$ cat config.mk
export PLATFORM = asap7
export DESIGN_NAME = led_bounce_mode_sequencer
export DESIGN_NICKNAME = d
export VERILOG_FILES = /design/src/rtl/led_bounce_mode_sequencer.sv
export SDC_FILE = /design/constraint.sdc
export NUM_CORES = 1
export LEC_CHECK = 0
export BUFFER_PORTS_ARGS = -buffer_cell BUFx2_ASAP7_75t_R
export CORE_MARGIN = 1
export CORE_UTILIZATION = 60
export CORNER = WC
export CTS_CLUSTER_DIAMETER = 10
export DETAILED_ROUTE_END_ITERATION = 16
export GPL_ROUTABILITY_DRIVEN = 0
export PLACE_DENSITY_LB_ADDON = 0.12
export SYNTH_ARGS = -nofsm -noshare
export SYNTH_HDL_FRONTEND = slang
export SYNTH_SLANG_ARGS = --single-unit
$ cat constraint.sdc
# times in ps, capacitances in fF
create_clock -name clk -period 1378 [get_ports clk]
set_input_delay 137.8 -clock clk [delete_from_list [all_inputs] [get_ports clk]]
set_output_delay 137.8 -clock clk [all_outputs]
set_load 1 [all_outputs]
$ cat src/rtl/led_bounce_mode_sequencer.sv
// Button-driven LED pattern engine: bounce / count-up / count-down / hold, with debounce and step prescaler.
// Press latency DEBOUNCE_CYCLES+3 clocks to press_pulse, mode/LED update one clock later; no backpressure.
module led_bounce_mode_sequencer #(
    parameter int LED_WIDTH       = 8,
    parameter int DEBOUNCE_CYCLES = 8,
    parameter int STEP_CYCLES     = 4
) (
    input  logic                 clk,
    input  logic                 rst,
    input  logic                 push_button,
    input  logic [1:0]           speed_sel,
    output logic [LED_WIDTH-1:0] led_out,
    output logic [1:0]           mode,
    output logic                 press_pulse
);

    localparam int DB_W  = $clog2(DEBOUNCE_CYCLES + 1);
    localparam int PS_W  = $clog2(STEP_CYCLES * 8 + 1);
    localparam int POS_W = $clog2(LED_WIDTH);

    typedef enum logic [1:0] {
        M_BOUNCE     = 2'd0,
        M_COUNT_UP   = 2'd1,
        M_COUNT_DOWN = 2'd2,
        M_HOLD       = 2'd3
    } mode_e;

    logic                 s1_q, s1_d, s2_q, s2_d;
    logic                 stable_q, stable_d, stable_prev_q, stable_prev_d;
    logic [DB_W-1:0]      db_cnt_q, db_cnt_d;
    logic                 press_q, press_d;
    logic [PS_W-1:0]      ps_cnt_q, ps_cnt_d;
    logic [PS_W-1:0]      ps_limit;
    logic                 tick;
    mode_e                mode_q, mode_d;
    logic [LED_WIDTH-1:0] led_q, led_d;
    logic [POS_W-1:0]     pos_q, pos_d;
    logic                 dir_down_q, dir_down_d;

    always_ff @(posedge clk or posedge rst) begin
        if (rst) begin
            s1_q          <= 1'b0;
            s2_q          <= 1'b0;
            stable_q      <= 1'b0;
            stable_prev_q <= 1'b0;
            db_cnt_q      <= '0;
            press_q       <= 1'b0;
            ps_cnt_q      <= '0;
            mode_q        <= M_BOUNCE;
            led_q         <= {{(LED_WIDTH-1){1'b0}}, 1'b1};
            pos_q         <= '0;
            dir_down_q    <= 1'b0;
        end else begin
            s1_q          <= s1_d;
            s2_q          <= s2_d;
            stable_q      <= stable_d;
            stable_prev_q <= stable_prev_d;
            db_cnt_q      <= db_cnt_d;
            press_q       <= press_d;
            ps_cnt_q      <= ps_cnt_d;
            mode_q        <= mode_d;
            led_q         <= led_d;
            pos_q         <= pos_d;
            dir_down_q    <= dir_down_d;
        end
    end

    // >= rather than == so a speed increase mid-count ticks at once instead of wrapping
    assign ps_limit = PS_W'(STEP_CYCLES) << speed_sel;
    assign tick     = (ps_cnt_q >= (ps_limit - PS_W'(1)));

    always_comb begin
        s1_d          = push_button;
        s2_d          = s1_q;
        stable_d      = stable_q;
        db_cnt_d      = '0;
        stable_prev_d = stable_q;
        press_d       = stable_q & ~stable_prev_q;
        ps_cnt_d      = tick ? '0 : ps_cnt_q + PS_W'(1);
        mode_d        = mode_q;
        led_d         = led_q;
        pos_d         = pos_q;
        dir_down_d    = dir_down_q;

        if (s2_q != stable_q) begin
            if (db_cnt_q == DB_W'(DEBOUNCE_CYCLES - 1)) begin
                stable_d = s2_q;
            end else begin
                db_cnt_d = db_cnt_q + DB_W'(1);
            end
        end

        // A press takes priority over a coincident tick
        if (press_q) begin
            ps_cnt_d = '0;
            unique case (mode_q)
                M_BOUNCE: begin
                    mode_d = M_COUNT_UP;
                    led_d  = '0;
                end
                M_COUNT_UP: begin
                    mode_d = M_COUNT_DOWN;
                    led_d  = '1;
                end
                M_COUNT_DOWN: begin
                    mode_d = M_HOLD;
                end
                M_HOLD: begin
                    mode_d     = M_BOUNCE;
                    pos_d      = '0;
                    dir_down_d = 1'b0;
                    led_d      = {{(LED_WIDTH-1){1'b0}}, 1'b1};
                end
                default: mode_d = M_BOUNCE;
            endcase
        end else if (tick) begin
            unique case (mode_q)
                M_BOUNCE: begin
                    if (!dir_down_q) begin
                        if (pos_q == POS_W'(LED_WIDTH - 1)) begin
                            dir_down_d = 1'b1;
                            pos_d      = POS_W'(LED_WIDTH - 2);
                        end else begin
                            pos_d = pos_q + POS_W'(1);
                        end
                    end else begin
                        if (pos_q == '0) begin
                            dir_down_d = 1'b0;
                            pos_d      = POS_W'(1);
                        end else begin
                            pos_d = pos_q - POS_W'(1);
                        end
                    end
                    led_d = {{(LED_WIDTH-1){1'b0}}, 1'b1} << pos_d;
                end
                M_COUNT_UP:   led_d = led_q + LED_WIDTH'(1);
                M_COUNT_DOWN: led_d = led_q - LED_WIDTH'(1);
                M_HOLD:       led_d = led_q;
                default:      led_d = led_q;
            endcase
        end
    end

    assign led_out     = led_q;
    assign mode        = mode_q;
    assign press_pulse = press_q;

endmodule

Word level (Yosys, flattened, before mapping)
Index checks and enable logic that the tools add are counted.

Flip-flop bits (word level): 29. Output and inout port bits: 11. Logic and storage cells: 65.

$add $sub $neg: 7. Magnitude comparators: 1. Equality and inequality tests: 9. Shift operators: 2. Muxes and demuxes: 26. Bitwise gates (word level): 2. Reductions and logical operators: 7.

Operator list (count): one-hot mux 8 bit (3 select lines) (2); 2-to-1 mux 3 bit (10); 2-to-1 mux 8 bit (2); 2-to-1 mux 6 bit (2); adder 8 x 1 -> 8 bit (second input constant) (1); 2-to-1 mux 4 bit (2); one-hot mux 2 bit (4 select lines) (1); left shift 1 x 3 -> 8 bit (first input constant) (1); subtractor 8 x 1 -> 8 bit (second input constant) (1); 2-to-1 mux 1 bit (7); adder 6 x 1 -> 6 bit (second input constant) (1); greater-or-equal comparator 6 bit (1); AND reduction 3 bit (2); left shift 3 x 2 -> 6 bit (first input constant) (1); subtractor 6 x 1 -> 6 bit (second input constant) (1); adder 4 x 1 -> 4 bit (second input constant) (1); == test 2 bit (second input constant) (2); == test 4 x 3 -> 1 bit (second input constant) (1); != test 4 x 1 -> 1 bit (second input constant) (1); nonzero test 2 bit (2); adder 3 x 1 -> 3 bit (second input constant) (1); == test 3 bit (second input constant) (1); zero test 3 bit (1); subtractor 3 x 1 -> 3 bit (second input constant) (1); other kinds (8) (8).

Logic depth before layout (Yosys ltp)
Gate-level depths: netlist (run 1).

Depth after elaboration: 10. Gate-level depth with buffers: 11.

Worst setup path before layout (run 1)
OpenSTA, ideal clock, no wires.

Path kind: register to register. Start point: register mode_q[0] (netlist: mode[0]). End point: register led_q[6] (netlist: led_out[6]). Library setup time: 14.2 ps. Arrival: 579.8 ps. Slack: 784.0 ps. Cell stages (with the launch flop): 12. Path buffers: 1. Path through: DFFASRHQNx1 -> INVx1 -> NAND2x2 -> INVx1 -> BUFx3 -> FAx1 -> INVx1 -> OR4x1 -> AO32x1 -> XNOR2x1 -> AO32x1 -> OR4x2.

Longest elaborated chain between the ends: 4. Elaborated cells between the ends (all ways): 11.

RTL lines: from (decl) (RTL line 35) `mode_e mode_q, mode_d;`; from (signal assigned) (RTL line 61) `mode_q <= mode_d;`; == test 2 x 1 -> 1 bit, or another cell as far along (RTL line 96, 117); one-hot mux 8 bit (3 select lines) (RTL line 117) `unique case (mode_q)`; 2-to-1 mux 8 bit (RTL line 116) `end else if (tick) begin`; 2-to-1 mux 8 bit (RTL line 94) `if (press_q) begin`; to (signal assigned) (RTL line 50) `led_q <= {{(LED_WIDTH-1){1'b0}}, 1'b1};`; to (signal assigned) (RTL line 62) `led_q <= led_d;`; to (decl) (RTL line 36) `logic [LED_WIDTH-1:0] led_q, led_d;`.

Several ways; a longest one is shown, not always the timed one. The select of a mux whose other input is x is not followed. A chain may end at the register's enable or synchronous reset.

Final worst setup path (run 1)
Ends and elaborated chain as after synthesis.

==> results of run 1 <==
## cells by family after synthesis
| group | count (synthesis) |
|---|---|
| buffers and inverters | 38 |
| other | 1 |
| adders and majority gates | 1 |
| and+or+nand+nor | 81 |
| AOI/OAI and AO/OA | 61 |
| DFF | 28 |
| xor gates and xnor gates | 11 |
## worst paths after layout
kind,to,slack (ps),depth (start not counted),startpoint
max,led_out[6],583,10,mode[0]
min,s1_q,44,1,push_button
max reg2reg,led_out[6],583,10,mode[0]
min reg2reg,s2_q,67,1,s1_q
max in group asynchronous,led_out[0],1167,3,rst
min in group asynchronous,ps_cnt_q[0],117,3,rst
## critical path, cell delays in order (launching register included)
cell and delay (ps):
DFFASRHQNx1_ASAP7_75t_R 166, INVx1_ASAP7_75t_R 97, NAND2x2_ASAP7_75t_R 60, INVx1_ASAP7_75t_R 78
FAx1_ASAP7_75t_R 87, INVx1_ASAP7_75t_R 45, OR4x1_ASAP7_75t_R 63, AO32x1_ASAP7_75t_R 55
XNOR2x1_ASAP7_75t_R 33, AO32x1_ASAP7_75t_R 46, OR4x2_ASAP7_75t_R 69
## through the flow
| step | area [um2] | hold slack, ps | setup WS, ps | std cells |
|---|---|---|---|---|
| 3_3_place_gp | 32.0 | 67.4 | 613 | 298 |
| 2_1_floorplan | 30.9 | 67.2 | 784 | 248 |
| 4_1_cts | 32.3 | 41.0 | 595 | 302 |
| 6_report | 32.3 | 43.8 | 583 | 302 |
| 5_1_grt | 32.3 | 39.1 | 565 | 302 |
| 3_5_place_dp | 32.0 | 70.4 | 596 | 298 |
## per-layer routing
| metal | global-route usage, % | vias up | part of all wire [%] |
|---|---|---|---|
| M1 | - | 818 | - |
| M2 | 19.2 | 1199 | 35 |
| M3 | 17.7 | 149 | 52 |
| M4 | 1.15 | 16 | 10 |
| M5 | 2.18 | 0 | 3.0 |
| M6 | 0 | 0 | 0 |
| M7 | 0 | - | 0 |
## sequential cells by signal, indices dropped and copies added, names as in the netlist
signal and cells:
stable_prev_q 1, stable_prev_d 1, s2_q 1, s1_q 1, ps_cnt_q 5, db_cnt_q 4, led_out 8, mode 2
dir_down_q 1, pos_q 3, press_pulse 1
## power groups by stage
| stage | combinational [uW] | sequential [uW] | clock [uW] |
|---|---|---|---|
| global route | 90.2 | 44.5 | 8.44 |
| detailed placement | 85.8 | 44.1 | 0 |
| floorplan | 88.6 | 34.9 | 0 |
| CTS | 86.3 | 43.5 | 8.16 |
| finish | 86.5 | 43.6 | 7.89 |
| global placement | 85.7 | 44.1 | 0 |
## synthesized netlist by cell type, drive strengths merged
cell / n
XNOR2: 6
DFFASRHQN: 28
NAND2: 10
OA22: 1
BUF: 16
AOI21: 5
AND4: 10
XOR2: 5
AO221: 6
FA: 1
NOR2: 12
AND2: 10
AO21: 16
OR2: 1
OR4: 7
TIEHI: 1
AND5: 2
AOI211: 2
OA211: 5
OR3: 10
AND3: 19
OA222: 1
INV: 22
AO32: 6
OAI21: 8
OA21: 11
## cell type report
cell class | count | area (um2)
Clock buffer | 3 | 0.219
Fill cell | 268 | 14.7
Clock inverter | 1 | 0.0729
Multi-Input combinational cell | 154 | 16.6
Inverter | 22 | 0.962
Timing Repair Buffer | 16 | 1.17
Sequential cell | 28 | 10.6
Tie cell | 28 | 1.22
Tap cell | 50 | 1.46
==> flow_summary.ini, run 1 <==
[run_status]
run_status = completed

[critical_path]
setup.worst_path.start_class = register
worst_ep_required_time_ps = 1464
worstSetupPathType = register to register
path_max_fanout = 13
worstPathArrival_ps = 881
worstSetupEndpointType = register

[synth]
synth.avg_cell_area_um2 = 0.135
synth_adder_area_share_pct = 0.687
post_synth_inst_count = 221
largest_family_of_logic_cells_by_synthesized_area = simple AND/OR/NAND/NOR gates
synth-seq-area-share_pct = 35.7
synth.largest_area_cell = DFFASRHQNx1_ASAP7_75t_R
synth_top_area_share_pct = 35.7
synth.cell_area_um2 = 29.7
yosys_register_bits = 28
yosys.cell_types.count = 38
synth.area.top_cells = DFFASRHQNx1_ASAP7_75t_R 36%, AND3x1_ASAP7_75t_R 5.6%, AO21x1_ASAP7_75t_R 4.4%, OA21x2_ASAP7_75t_R 3.8%, AND4x1_ASAP7_75t_R 3.4%
synthXorXnorAreaFrac_pct = 5.98
synth_compound_area_share_pct = 23.1
yosys.area_share.simple_pct = 26.1
yosysWarningCount = 1

[clock_tree]
htree_num_levels = 1
cts.hold.buffers_added = 0
clk_path_buf_depth = 2
clkTransAtPathRegs_ps = 77
cts.repair_timing.setup_buffer_count = 0
cts_root_buf = BUFx2_ASAP7_75t_R
later_pin_clock_latency_in_the_skew_report_ps = 79
cts_num_sinks = 28
postCtsResizedCells = 0
tritoncts = done
cts_made_buffers = 3

[sta]
slew_headroom_pct = 32.3
fin_crit_sh_pct = 57.7
max_freq_mhz = 1260
grt_setup_unrepaired = no
clock_skew_ps = 8.96
final-max-slew-violation-count = 0
setup-violations-final = 0
worst_max_slew_pin_slew_ps = 216
final-hold-violation-count = 0
setup-tns-final_ps = 0
post-route-min-period_ps = 795

[die]
boundaryPins = 16
core_area_um2 = 47.0
start_util_pct = 63.2
std_cell_rows = 25
die-height_um = 9.04
die_area_um2 = 81.7
die_width_um = 9.04

[global_routing]
global_route.usage.total_pct = 8.32
first_global_vias = 1951
first_pass_grt_wire_length_um = 869
grt_remaining_overflow = 0
grt_start_max_net_pins = 29

[power_and_ir_drop]
cellPowerDensity_mw_per_mm2 = 4270
peakVddDrop_uv = 1110
comb_power_share_pct = 62.7
switching_part_of_the_total_pct = 44.0
cell_internal_power_uw = 77.0
power_frac_seq_pct = 31.6
power_frac_clock_pct = 5.7
power_leakage_uw = 0.284
totalPowerFinal_uw = 138
net-switching-power_uw = 60.7

[flow_run]
maxCapViolCount = 0

[route]
postRouteAntennaNets = 0
wl_m4_um = 54
wire_per_inst_um = 1.77
post-route-drc-count = 0
detail_route.vias_per_cell = 7.23
drt_iter0_drc = 43
routed_wirelength_um = 536
dr_wl_m3_um = 279
wl_m2_um = 186
route.vias.total = 2182
firstDrtPassIters = 4

[place]
dp_hpwl_um = 394
io_buffer_count = 15

[layout]
post-route-util_pct = 68.8
mostFrequentLayoutCells = 28 x DFFASRHQNx1_ASAP7_75t_R, 28 x TIEHIx1_ASAP7_75t_R, 22 x INVx1_ASAP7_75t_R
final_net_count = 259
area.growth.synth_to_final_pct = 8.78
drive_gt1_share_pct = 27.0
antenna_cells_inserted = 0

[worst_hold_path]
worst_hold_path_type = input port to register
No activity file was read; power rests on OpenSTA's default activity.
==> run 2: changes to the inputs <==
--- a/config.mk
+++ b/config.mk
@@ -7,7 +7,7 @@
 export LEC_CHECK = 0
 export BUFFER_PORTS_ARGS = -buffer_cell BUFx2_ASAP7_75t_R
 export CORE_MARGIN = 1
-export CORE_UTILIZATION = 60
+export CORE_UTILIZATION = 55
 export CORNER = WC
 export CTS_CLUSTER_DIAMETER = 10
 export DETAILED_ROUTE_END_ITERATION = 16
==> constraint.sdc (replaced) <==
# times in ps, capacitances in fF
create_clock -name clk -period 720 [get_ports clk]
set_input_delay 72 -clock clk [delete_from_list [all_inputs] [get_ports clk]]
set_output_delay 72 -clock clk [all_outputs]
set_load 1 [all_outputs]
==> run 2 against run 1 <==
  * Hold slack lost 18 ps
  * Sequential power grew 76%
  * First-iteration DRC count rose to 2.7 times the previous value
  * Die area grew 7.0%
  * Highest routed layer unchanged
==> flow_summary.ini, run 2 (synthesized netlist as in run 1, its figures left out) <==
[critical_path]
worstSetupPathType = register to register
r2r_cells = 10
worst_ep_required_time_ps = 800
worstReg2RegEnd = led_out[6]
worstSetupEndpointType = register
setup.worst_path.start_class = register
critical_path.reg2reg.startpoint = mode[0]
path_max_fanout = 5
setup.worst_path.end = led_out[6]
rrSetupSlack_ps = 144
worstPathArrival_ps = 656
critical_path.startpoint = mode[0]

[route]
post-route-drc-count = 0
postRouteAntennaNets = 0
route.vias.total = 2243
detail_route.vias_per_cell = 7.21
firstDrtPassIters = 3
wire_per_inst_um = 1.79
routed_wirelength_um = 558
drt_iter0_drc = 118

[die]
core_area_um2 = 51.2
boundaryPins = 16
die_area_um2 = 87.5
start_util_pct = 58.1
die_width_um = 9.35
die-height_um = 9.35
std_cell_rows = 26

[power_and_ir_drop]
peakVddDrop_uv = 1750
cellPowerDensity_mw_per_mm2 = 8130
cell_internal_power_uw = 149
comb_power_share_pct = 65.7
power_frac_clock_pct = 5.7
power_leakage_uw = 0.293
switching_part_of_the_total_pct = 44.1
power_frac_seq_pct = 28.6
net-switching-power_uw = 118

[clock_tree]
cts_num_sinks = 28
clk_path_buf_depth = 2
later_pin_clock_latency_in_the_skew_report_ps = 79
cts_root_buf = BUFx2_ASAP7_75t_R
tritoncts = done
cts.repair_timing.setup_buffer_count = 0
htree_num_levels = 1
clkTransAtPathRegs_ps = 78
cts_made_buffers = 3

[global_routing]
grt_start_max_net_pins = 29
grt_remaining_overflow = 0
global_route.usage.total_pct = 7.82
first_pass_grt_wire_length_um = 898
first_global_vias = 1925

[place]
placedCellCount = 305
io_buffer_count = 15
dp_hpwl_um = 399

[layout]
antenna_cells_inserted = 0
drive_gt1_share_pct = 29.3
number_of_flip_flops_under_the_largest_register_name = 8
fillerInstances = 301
final_net_count = 266
mostFrequentLayoutCells = 28 x DFFASRHQNx1_ASAP7_75t_R, 28 x TIEHIx1_ASAP7_75t_R, 26 x BUFx2_ASAP7_75t_R
layoutNonFillerInstCount = 311
area.growth.synth_to_final_pct = 10.7

[sta]
setup-violations-final = 0
max_freq_mhz = 1740
worst_max_slew_pin_slew_ps = 189
grt_setup_unrepaired = no
final-max-slew-violation-count = 0
slew_headroom_pct = 40.9
post-route-min-period_ps = 576
clock_skew_ps = 8.61
fin_crit_sh_pct = 80.0
final-hold-violation-count = 0
setup-tns-final_ps = 0

[run_status]
run_status = completed

[worst_hold_path]
worst_hold_path_type = input port to asynchronous set/reset pin

[flow_run]
maxCapViolCount = 0
==> run 2: worst min path at each step <==
stage / start / endpoint / slack, ps
2_1_floorplan: push_button / s1_q / 53
3_3_place_gp: s1_q / s2_q / 67
3_5_place_dp: s1_q / s2_q / 69
4_1_cts: push_button / s1_q / 4
5_1_grt: push_button / s1_q / 27
6_report: rst / ps_cnt_q[2] / 26
==> run 2: metal layers <==
metal,track usage [%],routed length [um]
M2,19.1,214
M3,15.7,277
M4,1.31,52
M5,1.81,13
M6,0,0
M7,0,0
==> run 2: timing repair <==
item,in CTS,in global routing
hold buffers,1,1
gates resized for setup,0,0
endpoints found under the hold margin,1,1
==> run 2: layout make-up <==
class / count / area [um2] / share of cell area (%)
tap: 52 / 1.52 / 4.61
timing repair buffer: 23 / 1.68 / 5.09
multi-input combinational: 154 / 16.6 / 50.5
inverter: 22 / 0.977 / 2.97
sequential: 28 / 10.6 / 32.2
clock inverter: 1 / 0.0729 / 0.221
clock buffer: 3 / 0.219 / 0.664
tie: 28 / 1.22 / 3.72
==> run 2: critical path, cell delays in order (launching register included) <==
cell and delay, ps:
DFFASRHQNx1_ASAP7_75t_R 105, INVx1_ASAP7_75t_R 29, NAND2x2_ASAP7_75t_R 37, INVx1_ASAP7_75t_R 30
FAx1_ASAP7_75t_R 63, INVx1_ASAP7_75t_R 45, OR4x1_ASAP7_75t_R 62, AO32x1_ASAP7_75t_R 54
XNOR2x1_ASAP7_75t_R 32, AO32x1_ASAP7_75t_R 48, OR4x2_ASAP7_75t_R 69
==> run 2: power by group through the flow <==
stage / clock network (uW) / registers [uW] / logic [uW]
global placement: 0 / 77.3 / 175
floorplan: 0 / 66.7 / 169
detailed placement: 0 / 77.5 / 174
global route: 16.4 / 78.3 / 183
finish: 15.2 / 76.7 / 176
CTS: 15.5 / 76.5 / 175
==> run 2: through the flow <==
step                      hold slack [ps]  cell area [um2]  setup WS (ps)  power [uW]  utilization, %
after global placement               67.4             32.5            165         252            63.5
after CTS                            3.93             32.8            151         267            64.2
after global routing                 26.6             32.9            124         278            64.3
after floorplan                      53.1             30.9            126         236               -
final                                25.5             32.9            144         268            64.3
after detailed placement             68.9             32.5            157         251            63.5
